The PDK used here is IHP SG13G2 with a modified .lib file: the timing, capacitance and power values were changed, while the .lef, .gds and wire RC files are unchanged. All results below are for the modified .lib, and differ from what the original PDK gives.

<file path="config.mk">
export PLATFORM = ihp-sg13g2
export DESIGN_NAME = operand_fwd_unit
export DESIGN_NICKNAME = d
export VERILOG_FILES = /design/src/rtl/operand_fwd_unit.sv
export SDC_FILE = /design/constraint.sdc
export NUM_CORES = 1
export LEC_CHECK = 0
export BUFFER_PORTS_ARGS = -buffer_cell sg13g2_buf_2
export CORE_MARGIN = 30
export CORE_UTILIZATION = 55
export CTS_CLUSTER_DIAMETER = 200
export DETAILED_ROUTE_END_ITERATION = 16
export GPL_TIMING_DRIVEN = 0
export LIB_FILES = /design/modified/sg13g2_stdcell_typ_1p20V_25C.lib
export MAX_ROUTING_LAYER = Metal4
export PLACE_DENSITY = 0.83
export SLEW_MARGIN = 10
export SYNTH_ARGS = -nofsm -noshare
export SYNTH_HDL_FRONTEND = slang
export SYNTH_SLANG_ARGS = --single-unit
</file>
<file path="constraint.sdc">
create_clock -name clk -period 3.1 [get_ports clk]
set_input_delay 0.155 -clock clk [delete_from_list [all_inputs] [get_ports clk]]
set_output_delay 0.155 -clock clk [all_outputs]
set_load 0.02 [all_outputs]
</file>
<file path="src/rtl/operand_fwd_unit.sv">
// operand_fwd_unit: byte-granular operand bypass over a DEPTH-deep write-back history with load-use stall
module operand_fwd_unit #(
  parameter int DW    = 128,
  parameter int AW    = 5,
  parameter int NRD   = 2,
  parameter int DEPTH = 1
) (
  input  logic              clk,
  input  logic              reset,
  input  logic              id_valid,
  input  logic              flush,
  input  logic [NRD-1:0]    rd_en,
  input  logic [NRD*AW-1:0] rd_addr,
  input  logic [NRD*DW-1:0] rf_data,
  input  logic              wb_en,
  input  logic [AW-1:0]     wb_addr,
  input  logic [DW/8-1:0]   wb_byteen,
  input  logic [DW-1:0]     wb_data,
  input  logic              ex_load,
  input  logic [AW-1:0]     ex_wr_addr,
  output logic              stall,
  output logic              op_valid,
  output logic [NRD*DW-1:0] op_data,
  output logic [NRD-1:0]    fwd_hit
);
  localparam int BEW = DW / 8;
  logic [DEPTH-1:0] h_v;
  logic [AW-1:0]    h_a  [DEPTH];
  logic [BEW-1:0]   h_be [DEPTH];
  logic [DW-1:0]    h_d  [DEPTH];
  logic [NRD*DW-1:0] merged;
  logic [NRD-1:0]    hit;
  logic              dep;
  always_ff @(posedge clk) begin
    h_v[0]  <= !reset && wb_en;
    h_a[0]  <= wb_addr;
    h_be[0] <= wb_byteen;
    h_d[0]  <= wb_data;
    for (int k = 1; k < DEPTH; k++) begin
      h_v[k]  <= !reset && h_v[k-1];
      h_a[k]  <= h_a[k-1];
      h_be[k] <= h_be[k-1];
      h_d[k]  <= h_d[k-1];
    end
  end
  always_comb begin
    merged = rf_data;
    hit    = '0;
    for (int p = 0; p < NRD; p++) begin
      for (int b = 0; b < BEW; b++) begin
        if (rd_en[p]) begin
          for (int k = DEPTH - 1; k >= 0; k--) begin
            if (h_v[k] && h_a[k] == rd_addr[p*AW +: AW] && h_be[k][b]) begin
              merged[p*DW + 8*b +: 8] = h_d[k][8*b +: 8];
              hit[p] = 1'b1;
            end
          end
          if (wb_en && wb_addr == rd_addr[p*AW +: AW] && wb_byteen[b]) begin
            merged[p*DW + 8*b +: 8] = wb_data[8*b +: 8];
            hit[p] = 1'b1;
          end
        end
      end
    end
  end
  always_comb begin
    dep = 1'b0;
    for (int p = 0; p < NRD; p++) dep = dep | (rd_en[p] && rd_addr[p*AW +: AW] == ex_wr_addr);
  end
  assign stall = !reset && id_valid && !flush && ex_load && dep;
  always_ff @(posedge clk) begin
    if (reset) begin
      op_valid <= 1'b0;
      op_data  <= '0;
      fwd_hit  <= '0;
    end else if (id_valid && !flush && !stall) begin
      op_valid <= 1'b1;
      op_data  <= merged;
      fwd_hit  <= hit;
    end else begin
      op_valid <= 1'b0;
    end
  end
endmodule
</file>
<file path="ihp-sg13g2_excerpts/config.mk">
# From ihp-sg13g2/config.mk (excerpt)
# A value set with ?= is a default, which the design's own settings replace.
export DONT_USE_CELLS += \
sg13g2_lgcp_1 \
sg13g2_sighold \
sg13g2_slgcp_1 \
sg13g2_dfrbp_2
export IO_PLACER_V ?= Metal2
export IO_PLACER_H ?= Metal3
export MIN_ROUTING_LAYER    ?= Metal2
export MAX_ROUTING_LAYER    ?= Metal5
</file>
<file path="ihp-sg13g2_excerpts/tech.lef">
# From ihp-sg13g2/lef/sg13g2_tech.lef (excerpt)
LAYER Metal1
  TYPE ROUTING ;
  DIRECTION HORIZONTAL ;
  PITCH 0.42 ;
  WIDTH 0.16 ;
END Metal1
LAYER Metal2
  TYPE ROUTING ;
  DIRECTION VERTICAL ;
  PITCH 0.48 ;
  WIDTH 0.20 ;
END Metal2
LAYER Metal3
  TYPE ROUTING ;
  DIRECTION HORIZONTAL ;
  PITCH 0.42 ;
  WIDTH 0.20 ;
END Metal3
LAYER Metal4
  TYPE ROUTING ;
  DIRECTION VERTICAL ;
  PITCH 0.48 ;
  WIDTH 0.20 ;
END Metal4
LAYER Metal5
  TYPE ROUTING ;
  DIRECTION HORIZONTAL ;
  PITCH 0.42 ;
  WIDTH 0.20 ;
END Metal5
# From ihp-sg13g2/lef/sg13g2_stdcell.lef (excerpt)
SITE CoreSite
  CLASS CORE ;
  SIZE 0.48 BY 3.78 ;
END CoreSite
</file>
<file path="ihp-sg13g2_excerpts/setRC.tcl">
# From ihp-sg13g2/setRC.tcl (excerpt)
# kohm/um and pF/um, for estimates until the routed wires are extracted.
set_layer_rc -layer Metal2 -resistance 2.53519E-03 -capacitance 1.69121E-04
set_layer_rc -layer Metal3 -resistance 1.54329E-03 -capacitance 1.82832E-04
set_layer_rc -layer Metal4 -resistance 6.31424E-04 -capacitance 1.66454E-04
set_layer_rc -layer Metal5 -resistance 6.84051E-04 -capacitance 8.57431E-05
set_wire_rc -signal -resistance 2.07259E-03 -capacitance 1.73072E-04
set_wire_rc -clock -resistance 2.48603E-03 -capacitance 1.44812E-04
</file>
<file path="ihp-sg13g2_excerpts/modified/cells.lib">
/* modified .lib: these are not the original PDK's values */
/* Excerpt of the modified library that the flow read. Cells: for some kinds of gate, the type with
   the most total area after synthesis. Some cells of the worst setup path after layout are
   included. Delay tables are given for some arcs of that path, cut to the rows and columns near its
   slews and loads. Where several tables fit an arc's edges, the slowest sets its delay; tables that
   set no delay on this path are left out. Further tables are examples, with their first few index
   points only. Other cells, attributes and tables are omitted. */
/* /design/modified/sg13g2_stdcell_typ_1p20V_25C.lib (modified) */
library (sg13g2_stdcell_typ_1p20V_25C) {
  delay_model : table_lookup;
  capacitive_load_unit (1,pf);
  leakage_power_unit : "1pW";
  time_unit : "1ns";
  voltage_unit : "1V";
  nom_voltage : 1.2;
  power_lut_template (POWER_7x7ds1) {
    variable_1 : input_transition_time;
    variable_2 : total_output_net_capacitance;
  }
  lu_table_template (TIMING_DELAY_7x7ds1) {
    variable_1 : input_net_transition;
    variable_2 : total_output_net_capacitance;
  }
  power_lut_template (passive_POWER_7x1ds1) {
    variable_1 : input_transition_time;
  }
  cell (sg13g2_a221oi_1) {
    area : 14.5152;
    cell_leakage_power : 202.056;
    pin (Y) {
      direction : "output";
      function : "!((A1*A2)+(B1*B2)+C1)";
      timing () {
        related_pin : "B1";
        timing_sense : negative_unate;
        timing_type : combinational;
        when : "(A1 * !A2 * B2 * !C1)";
        cell_rise (TIMING_DELAY_7x7ds1) {
          index_1 ("0.0186, 0.0966");
          index_2 ("0.001, 0.0234");
          values ( \
            "0.0982987, 0.305119", \
            "0.125768, 0.335729" \
          );
        }
      }
      internal_power () {
        related_pin : "C1";
        rise_power (POWER_7x7ds1) {
          index_1 ("0.0186, 0.0966");
          index_2 ("0.001, 0.0234");
          values ( \
            "0.00584287, 0.00633276", \
            "0.00561823, 0.00595808" \
          );
        }
      }
    }
    pin (A1) {
      direction : "input";
      capacitance : 0.00269956;
    }
    pin (A2) {
      direction : "input";
      capacitance : 0.00273225;
    }
    pin (B1) {
      direction : "input";
      capacitance : 0.00266132;
    }
    pin (B2) {
      direction : "input";
      capacitance : 0.00274874;
    }
    pin (C1) {
      direction : "input";
      capacitance : 0.00259887;
    }
  }
  cell (sg13g2_and2_1) {
    area : 9.072;
    pin (X) {
      direction : "output";
      function : "(A*B)";
      timing () {
        related_pin : "B";
        timing_sense : positive_unate;
        timing_type : combinational;
        cell_rise (TIMING_DELAY_7x7ds1) {
          index_1 ("0.0186, 0.0966");
          index_2 ("0.001, 0.0234");
          values ( \
            "0.0559829, 0.110369", \
            "0.0804078, 0.135417" \
          );
        }
      }
    }
    pin (A) {
      direction : "input";
      capacitance : 0.00269511;
    }
    pin (B) {
      direction : "input";
      capacitance : 0.00268829;
    }
  }
  cell (sg13g2_and3_1) {
    area : 12.7008;
    cell_leakage_power : 269.858;
    pin (X) {
      direction : "output";
      function : "(A*B*C)";
    }
    pin (A) {
      direction : "input";
      capacitance : 0.00268786;
    }
    pin (B) {
      direction : "input";
      capacitance : 0.00266527;
    }
    pin (C) {
      direction : "input";
      capacitance : 0.00267383;
    }
  }
  cell (sg13g2_buf_1) {
    area : 7.2576;
    cell_leakage_power : 141.206;
    pin (X) {
      direction : "output";
      function : "A";
    }
    pin (A) {
      direction : "input";
      capacitance : 0.00219549;
    }
  }
  cell (sg13g2_buf_8) {
    area : 23.5872;
    pin (X) {
      direction : "output";
      function : "A";
      timing () {
        related_pin : "A";
        timing_sense : positive_unate;
        timing_type : combinational;
        cell_rise (TIMING_DELAY_7x7ds1) {
          index_1 ("0.0966, 0.174, 0.3294");
          index_2 ("0.001, 0.1872");
          values ( \
            "0.0543335, 0.0972631", \
            "0.0686001, 0.112668", \
            "0.0892295, 0.135886" \
          );
        }
      }
    }
    pin (A) {
      direction : "input";
      capacitance : 0.00830881;
    }
  }
  cell (sg13g2_dfrbpq_1) {
    area : 48.9888;
    cell_leakage_power : 929.139;
    pin (Q) {
      direction : "output";
      function : "IQ";
      timing () {
        related_pin : "CLK";
        timing_sense : non_unate;
        timing_type : rising_edge;
        cell_rise (TIMING_DELAY_7x7ds1) {
          index_1 ("0.0186, 0.0966");
          index_2 ("0.001, 0.0234, 0.039");
          values ( \
            "0.126613, 0.17946, 0.214546", \
            "0.157045, 0.210359, 0.245539" \
          );
        }
      }
    }
    pin (CLK) {
      direction : "input";
      capacitance : 0.00285277;
      internal_power () {
        rise_power (passive_POWER_7x1ds1) {
          index_1 ("0.0186, 0.0966, 0.174");
          values ( \
            "0.0110468, 0.0106605, 0.0106869" \
          );
        }
      }
    }
    pin (D) {
      direction : "input";
      capacitance : 0.00146221;
    }
    pin (RESET_B) {
      direction : "input";
      capacitance : 0.00523926;
    }
    ff (IQ,IQN) {
      clear : "RESET_B'";
      clocked_on : "CLK";
      next_state : "D";
    }
  }
  cell (sg13g2_inv_1) {
    area : 5.4432;
    cell_leakage_power : 114.666;
    pin (Y) {
      direction : "output";
      function : "!(A)";
      timing () {
        related_pin : "A";
        timing_sense : negative_unate;
        timing_type : combinational;
        cell_rise (TIMING_DELAY_7x7ds1) {
          index_1 ("0.0186, 0.0966, 0.174");
          index_2 ("0.001, 0.0234, 0.039");
          values ( \
            "0.0150122, 0.0619747, 0.09354", \
            "0.0290784, 0.0929867, 0.12581", \
            "0.0361053, 0.117552, 0.154203" \
          );
        }
      }
    }
    pin (A) {
      direction : "input";
      capacitance : 0.00309685;
    }
  }
  cell (sg13g2_mux2_1) {
    area : 18.144;
    cell_leakage_power : 652.798;
    pin (X) {
      direction : "output";
      function : "(!S*A0)+(S*A1)";
      timing () {
        related_pin : "A0";
        timing_sense : positive_unate;
        timing_type : combinational;
        cell_rise (TIMING_DELAY_7x7ds1) {
          index_1 ("0.0186, 0.0966, 0.174");
          index_2 ("0.001, 0.0234, 0.039");
          values ( \
            "0.0552114, 0.104564, 0.135585", \
            "0.0800298, 0.129615, 0.160704", \
            "0.0969185, 0.147128, 0.178316" \
          );
        }
      }
    }
    pin (A0) {
      direction : "input";
      capacitance : 0.00261372;
    }
    pin (A1) {
      direction : "input";
      capacitance : 0.00271153;
    }
    pin (S) {
      direction : "input";
      capacitance : 0.00474729;
    }
  }
  cell (sg13g2_nand4_1) {
    area : 10.8864;
    cell_leakage_power : 182.228;
    pin (Y) {
      direction : "output";
      function : "!(A*B*C*D)";
      timing () {
        related_pin : "C";
        timing_sense : negative_unate;
        timing_type : combinational;
        cell_fall (TIMING_DELAY_7x7ds1) {
          index_1 ("0.0186, 0.0966");
          index_2 ("0.001, 0.0234");
          values ( \
            "0.0649356, 0.210833", \
            "0.0859688, 0.235424" \
          );
        }
      }
    }
    pin (A) {
      direction : "input";
      capacitance : 0.00212456;
    }
    pin (B) {
      direction : "input";
      capacitance : 0.00222765;
    }
    pin (C) {
      direction : "input";
      capacitance : 0.00224151;
    }
    pin (D) {
      direction : "input";
      capacitance : 0.00221951;
    }
  }
  cell (sg13g2_nor3_1) {
    area : 9.072;
    cell_leakage_power : 220.595;
    pin (Y) {
      direction : "output";
      function : "!(A+B+C)";
      timing () {
        related_pin : "A";
        timing_sense : negative_unate;
        timing_type : combinational;
        cell_rise (TIMING_DELAY_7x7ds1) {
          index_1 ("0.0186, 0.0966");
          index_2 ("0.001, 0.0234, 0.039");
          values ( \
            "0.0621809, 0.223238, 0.333835", \
            "0.0828954, 0.245417, 0.356361" \
          );
        }
      }
    }
    pin (A) {
      direction : "input";
      capacitance : 0.00267977;
    }
    pin (B) {
      direction : "input";
      capacitance : 0.00268981;
    }
    pin (C) {
      direction : "input";
      capacitance : 0.0025799;
    }
  }
  cell (sg13g2_o21ai_1) {
    area : 9.072;
    cell_leakage_power : 357.125;
    pin (Y) {
      direction : "output";
      function : "!((A1+A2)*B1)";
      timing () {
        related_pin : "A1";
        timing_sense : negative_unate;
        timing_type : combinational;
        cell_rise (TIMING_DELAY_7x7ds1) {
          index_1 ("0.0186, 0.0966");
          index_2 ("0.001, 0.0234");
          values ( \
            "0.0641678, 0.214682", \
            "0.0915344, 0.245791" \
          );
        }
      }
      internal_power () {
        related_pin : "B1";
        rise_power (POWER_7x7ds1) {
          index_1 ("0.0186, 0.0966, 0.174");
          index_2 ("0.001, 0.0234, 0.039");
          values ( \
            "0.00160531, 0.00209212, 0.00208489", \
            "0.00145993, 0.00186839, 0.00190533", \
            "0.00160048, 0.00173127, 0.00186052" \
          );
        }
      }
    }
    pin (A1) {
      direction : "input";
      capacitance : 0.00269724;
    }
    pin (A2) {
      direction : "input";
      capacitance : 0.00267248;
    }
    pin (B1) {
      direction : "input";
      capacitance : 0.0025677;
    }
  }
  cell (sg13g2_or2_1) {
    area : 9.072;
    cell_leakage_power : 159.704;
    pin (X) {
      direction : "output";
      function : "(A+B)";
      timing () {
        related_pin : "A";
        timing_sense : positive_unate;
        timing_type : combinational;
        cell_rise (TIMING_DELAY_7x7ds1) {
          index_1 ("0.0186, 0.0966");
          index_2 ("0.001, 0.0234, 0.039");
          values ( \
            "0.054112, 0.117447, 0.159143", \
            "0.0897892, 0.153627, 0.195373" \
          );
        }
      }
    }
    pin (A) {
      direction : "input";
      capacitance : 0.00269094;
    }
    pin (B) {
      direction : "input";
      capacitance : 0.00250386;
    }
  }
  cell (sg13g2_tiehi) {
    area : 7.2576;
    cell_leakage_power : 140.52;
    pin (L_HI) {
      direction : "output";
      function : "1";
    }
  }
  cell (sg13g2_xnor2_1) {
    area : 14.5152;
    pin (Y) {
      direction : "output";
      function : "!(A^B)";
      timing () {
        related_pin : "B";
        timing_sense : positive_unate;
        timing_type : combinational;
        when : "A";
        cell_rise (TIMING_DELAY_7x7ds1) {
          index_1 ("0.0186, 0.0966");
          index_2 ("0.001, 0.0234");
          values ( \
            "0.0462889, 0.0917293", \
            "0.0682251, 0.11469" \
          );
        }
      }
    }
    pin (A) {
      direction : "input";
      capacitance : 0.00550935;
    }
    pin (B) {
      direction : "input";
      capacitance : 0.00498654;
    }
  }
  cell (sg13g2_xor2_1) {
    area : 14.5152;
    cell_leakage_power : 395.508;
    pin (X) {
      direction : "output";
      function : "(A^B)";
    }
    pin (A) {
      direction : "input";
      capacitance : 0.00563036;
    }
    pin (B) {
      direction : "input";
      capacitance : 0.0050329;
    }
  }
}
</file>
The following results are with the modified .lib, not the original.
Word-level counts from Yosys, hierarchy flattened. Memory sizes are Yosys's and may differ from the RTL's. Cells that the tools add are included.

Bitwise operators: 1. Multiplexer cells: 193. Equal/unequal tests: 6. Reductions and logical operators: 80.

Operator list (number): 8-bit two-way mux (96); 1-bit two-way mux (97); 1-bit logical AND (77); 5-bit == test (6); 1-bit zero test (3); 1-bit bitwise OR (1).

Register bits after elaboration: 260. Input port bits: 428. RAM bits: 149. Word-level logic and storage cells: 287. Output and inout port bits: 260. Memories: 3.

Memory list: h_d (words 1, width 128, read ports 1, clocked after memory_dff 0, write ports 1, RTL line 30) `logic [DW-1:0] h_d [DEPTH];`; h_be (words 1, width 16, read ports 1, clocked after memory_dff 0, write ports 1, RTL line 29) `logic [BEW-1:0] h_be [DEPTH];`; h_a (words 1, width 5, read ports 1, clocked after memory_dff 0, write ports 1, RTL line 28) `logic [AW-1:0] h_a [DEPTH];`.

Longest topological paths before layout.
Depth in word-level cells: 51. Depth in mapped cells: 11. Mapped depth without buffers: 6.

Worst setup path before layout. No wires, ideal clock.

Path type: register to register. From: memory h_a[0][3]. To: register op_data[160]. Buffers on the path: 4. Period minus slack after synthesis: 0.966 ns. Cell stages (with the launch flop): 11. Data arrival time: 0.853 ns. Path slack: 2.134 ns. Cell sequence: dfrbpq_1 > xnor2_1 > buf_8 > and2_2 > buf_8 > buf_16 > nand4_1 > a21oi_2 > buf_8 > a22oi_1 > a221oi_1.

Longest elaborated chain between the ends: 7.

Ends and longest elaborated chain: start: declaration (RTL line 28); memory 1 x 5 bit; 5-bit == test; 1-bit logical AND; 1-bit logical AND (RTL line 53) `if (h_v[k] && h_a[k] == rd_addr[p*AW +: AW] && h_be[k][b]) begin`; 8-bit two-way mux (RTL line 53); 8-bit two-way mux (RTL line 58) `if (wb_en && wb_addr == rd_addr[p*AW +: AW] && wb_byteen[b]) begin`; 8-bit two-way mux (RTL line 51) `if (rd_en[p]) begin`; end signal: assignment (RTL line 78) `op_data <= merged;`; end: declaration (RTL line 23) `output logic [NRD*DW-1:0] op_data,`.

Every way passes these cells. A chain may end at the register's enable or synchronous reset.

Final worst setup path.
From: memory h_a[0][3]. To: register op_data[109].

The elaborated chain is that of the path after synthesis.

The excerpt's cells in the synthesized netlist.
Instances and area: dfrbpq_1 (number 409, total area 20036.4 um2); a221oi_1 (number 283, total area 4107.8 um2); o21ai_1 (number 295, total area 2676.2 um2); inv_1 (number 318, total area 1730.9 um2); mux2_1 (number 77, total area 1397.1 um2); nand4_1 (number 99, total area 1077.8 um2); buf_1 (number 135, total area 979.8 um2); and3_1 (number 40, total area 508.0 um2); buf_8 (number 19, total area 448.2 um2); and2_1 (number 42, total area 381.0 um2); nor3_1 (number 36, total area 326.6 um2); xor2_1 (number 18, total area 261.3 um2); or2_1 (number 28, total area 254.0 um2); xnor2_1 (number 12, total area 174.2 um2); tiehi (number 1, total area 7.3 um2); other types (19) (number 938, total area 9093.5 um2); all cells (number 2750, total area 43460.1 um2).

Worst setup path after layout, arc by arc. Extracted parasitics: loads include the wires, and delays are computed at the effective capacitance, not at the whole load.

Path type: register to register. Clock arrival at the launching flip-flop: 0.1577 ns.

Arcs: dfrbpq_1 (timing arc CLK to Q, transitions rise to rise, input wire delay 0.0000 ns, input slew 0.0154 ns, load capacitance 0.0130 pF, arc delay 0.1536 ns); xnor2_1 (timing arc B to Y, transitions rise to rise, input wire delay 0.0000 ns, input slew 0.0498 ns, load capacitance 0.0048 pF, arc delay 0.0628 ns); buf_2 (timing arc A to X, transitions rise to rise, input wire delay 0.0000 ns, input slew 0.0491 ns, load capacitance 0.0559 pF, arc delay 0.0885 ns); and2_1 (timing arc B to X, transitions rise to rise, input wire delay 0.0004 ns, input slew 0.0699 ns, load capacitance 0.0054 pF, arc delay 0.0828 ns); buf_4 (timing arc A to X, transitions rise to rise, input wire delay 0.0000 ns, input slew 0.0284 ns, load capacitance 0.0320 pF, arc delay 0.0584 ns); buf_1 (timing arc A to X, transitions rise to rise, input wire delay 0.0003 ns, input slew 0.0274 ns, load capacitance 0.0800 pF, arc delay 0.1575 ns); buf_8 (timing arc A to X, transitions rise to rise, input wire delay 0.0031 ns, input slew 0.1901 ns, load capacitance 0.0147 pF, arc delay 0.0740 ns); buf_1 (timing arc A to X, transitions rise to rise, input wire delay 0.0000 ns, input slew 0.0169 ns, load capacitance 0.0594 pF, arc delay 0.1243 ns); buf_8 (timing arc A to X, transitions rise to rise, input wire delay 0.0004 ns, input slew 0.1428 ns, load capacitance 0.0332 pF, arc delay 0.0700 ns); buf_1 (timing arc A to X, transitions rise to rise, input wire delay 0.0006 ns, input slew 0.0201 ns, load capacitance 0.0928 pF, arc delay 0.1773 ns); buf_2 (timing arc A to X, transitions rise to rise, input wire delay 0.0026 ns, input slew 0.2198 ns, load capacitance 0.0262 pF, arc delay 0.0976 ns); buf_1 (timing arc A to X, transitions rise to rise, input wire delay 0.0007 ns, input slew 0.0394 ns, load capacitance 0.0342 pF, arc delay 0.0892 ns); nand4_1 (timing arc C to Y, transitions rise to fall, input wire delay 0.0009 ns, input slew 0.0841 ns, load capacitance 0.0094 pF, arc delay 0.1384 ns); nand3_1 (timing arc C to Y, transitions fall to rise, input wire delay 0.0002 ns, input slew 0.1129 ns, load capacitance 0.0054 pF, arc delay 0.0669 ns); nand2b_1 (timing arc B to Y, transitions rise to fall, input wire delay 0.0001 ns, input slew 0.0478 ns, load capacitance 0.0038 pF, arc delay 0.0482 ns); a221oi_1 (timing arc B1 to Y, transitions fall to rise, input wire delay 0.0000 ns, input slew 0.0315 ns, load capacitance 0.0027 pF, arc delay 0.1189 ns).

Data arrival time: 1.7754 ns. Data required time: 3.1405 ns. Path slack: 1.3651 ns.

The following results are with the modified .lib, not the original.
==> results_dict.tcl <==
set metrics [dict create \
    r2r-start "h_a[0][3]" \
    cp_num_buf_inv 9 \
    min_path_type "in2reg" \
    syn_inst 2750 \
    synth_cell_type_count 34 \
    r2r_cells 15 \
    slowest_delay_ns 0.18 \
    whs_endpoint "h_d[0][121]" \
    root_buffer "buf_16" \
    routed-via-count 28600 \
    fin_crit_ns 1.73 \
    syn_area_mm2 0.0435 \
    grt_max_degree 9 \
    yosys_warnings 1 \
    period_share_pct 56.0 \
    crit_fanout 8 \
    h-tree-depth 3 \
    maxCapViolCount 0 \
    min_path_cells 1 \
    cp_common_cell "buf_1" \
    tritoncts "built" \
    place.gp.congestion 0.803 \
    nWellTaps 0 \
    nNetsFinal 4567 \
    slew_headroom_pct 87.7 \
    worstHoldStart "wb_data[121]" \
    die_w_um 341 \
    rows 74 \
    yosysMostFrequentCell "dfrbpq_1" \
    drv_fanout 0 \
    avgSynthCellArea_um2 15.8 \
    dieArea_mm2 0.116 \
    wl_per_cell_um 42.2 \
    cts_setup_buffers 0 \
    max_freq_mhz 576 \
    rsz0062_at_grt "false" \
    drt.antenna.violating_nets 0 \
    clock_path_buffers 3 \
    grt_pass1_vias 26800 \
    die_h_um 341 \
    drt-vias-per-instance 6.90 \
    r2r_end "op_data[109]" \
    antennaDiodeCount 0 \
    track_usage_pct 25.8 \
    r2r_setup_slack_ns 1.37 \
    wl_metal4_um 20800 \
    synth-seq-cells 409 \
    drtPass1Iterations 5 \
    wl_metal2_um 74300 \
    dp_hpwl_um 146000 \
    cp.required_ns 3.14 \
    end_kind "flip-flop" \
    core-area_mm2 0.0785 \
    finalSetupTns_ns 0 \
    final_hold_viol_count 0 \
    area_growth_pct 31.9 \
    finalClockSkew_ns 0.00700 \
    path_class "reg2reg" \
    yosysTopAreaCellShare_pct 46.1 \
    route.metal3.wl_um 79900 \
    worst_pin_slew_ns 0.308 \
    drc 0 \
    synth_common_cells "dfrbpq_1, a21oi_1, inv_1, o21ai_1, a221oi_1" \
    post_cts_resized 0 \
    clock-sinks 409 \
    drive_above_1_share_pct 22.9 \
    critPathArrivalTime_ns 1.78 \
    outcome "complete, no violations" \
    num_io_pins 688 \
    synth_flop_cell "dfrbpq_1" \
    seq_area_frac_synth_pct 46.1 \
    clk_latency_ns 0.16 \
    finalMaxSlewViolations 0 \
    wl_um 175000 \
    clk_pin_slew_ns 0.02 \
    p_leak_nw 3520 \
    cp_cell_sequence "xnor2_1 -> buf_2 -> and2_1 -> buf_4 -> buf_1 -> buf_8 -> buf_1 -> buf_8 -> buf_1 -> buf_2 -> buf_1 -> nand4_1 -> nand3_1 -> nand2b_1 -> a221oi_1" \
    post-route-util_pct 73.0 \
    io_buffers 684 \
    vdd_drop_max_v 0.00597 \
    setup_viol 0 \
    critPathTopFamily "buffers and inverters" \
    power_density_mw_per_mm2 240 \
    cp-startpoint "h_a[0][3]" \
    grt.overflow.total 0 \
    post-synth-top-area-cell "dfrbpq_1" \
    start_util_pct 55.3 \
    total_power_mw 13.8 \
    synth_area_leaders "dfrbpq_1, a221oi_1, a21oi_1" \
    antenna_found_initial 0 \
    start_kind "flip-flop" \
    critPathSlowestCell "buf_1" \
    grt_pass1_wl_um 236000 \
    postCtsHoldBufs 0 \
    cts_buffers 61 \
    drt_iter0_markers 3178 \
]
-- layout make-up --
type                    instances  area (um2)
fillers                      3655       21200
flip-flops and latches        409       20000
multi-input cells            1698       18300
repair buffers                918        7900
plain buffers                 324        3350
clock buffers                  66        2990
tie cells                     409        2970
inverters                     318        1730
clock inverters                 1        5.44
-- placed cells by master (no fill, tap or decap), drive strengths merged, types with 57 or more instances in the layout --
cell / count
dfrbpq: 409
inv: 319
buf: 1308
a21oi: 359
nand2: 57
nand4: 99
tiehi: 409
nand3: 111
a221oi: 283
nand2b: 65
o21ai: 295
mux2: 77
-- metrics by stage --
step           cells  setup slack (ns)  hold slack (ns)  cell area [um2]
6_report        4143              1.37           0.0556            57300
5_1_grt         4143              1.28           0.0111            57300
4_1_cts         4143              1.41           0.0127            57300
3_5_place_dp    4076              1.36            0.219            54300
3_3_place_gp    3842              1.77            0.218            52600
2_1_floorplan   3158              2.13            0.181            46400
-- kinds of logic (layout without fill, tap and decap cells) --
group | after synthesis | in the layout | share of synthesized area, %
simple gates | 551 | 551 | 12.1
other cells | 1 | 409 | 0.0167
flops | 409 | 409 | 46.1
xor+xnor | 30 | 30 | 1.00
compound gates | 1040 | 1040 | 25.9
buf+inv | 642 | 1627 | 11.7
mux | 77 | 77 | 3.21
-- per-layer routing --
layer / global-route usage [%] / share of wire [%] / vias to the layer above
Metal1: - / - / 12700
Metal4: 3.41 / 12 / 0
Metal3: 30.5 / 46 / 2221
Metal2: 42.3 / 42 / 13700
Metal5: - / 0 / -
-- worst register-to-register path: stages, from the launching register on --
cell and delay (ns):
dfrbpq_1 0.15, xnor2_1 0.06, buf_2 0.09, and2_1 0.08
buf_4 0.06, buf_1 0.16, buf_8 0.08, buf_1 0.12
buf_8 0.07, buf_1 0.18, buf_2 0.10, buf_1 0.09
nand4_1 0.14, nand3_1 0.07, nand2b_1 0.05, a221oi_1 0.12
-- worst max path at each step --
stage | endpoint | cells after the start | slack (ns)
finish | op_data[109] | 15 | 1.37
detailed placement | op_data[52] | 14 | 1.36
global route | op_data[62] | 15 | 1.28
floorplan | op_data[160] | 10 | 2.13
CTS | op_data[192] | 12 | 1.41
global placement | op_data[213] | 7 | 1.77
-- flip-flops by register name (all words and copies together), names as in the netlist --
name      flops
op_valid      1
h_a           5
fwd_hit       2
h_v           1
op_data     256
h_d         128
h_be         16
-- report_power, final --
| group | total (mW) | internal [mW] | switching, mW |
|---|---|---|---|
| sequential | 7.57 | 7.46 | 0.108 |
| combinational | 1.82 | 0.666 | 1.16 |
| clock | 4.36 | 2.64 | 1.71 |
(Power assumes the default switching activity.)
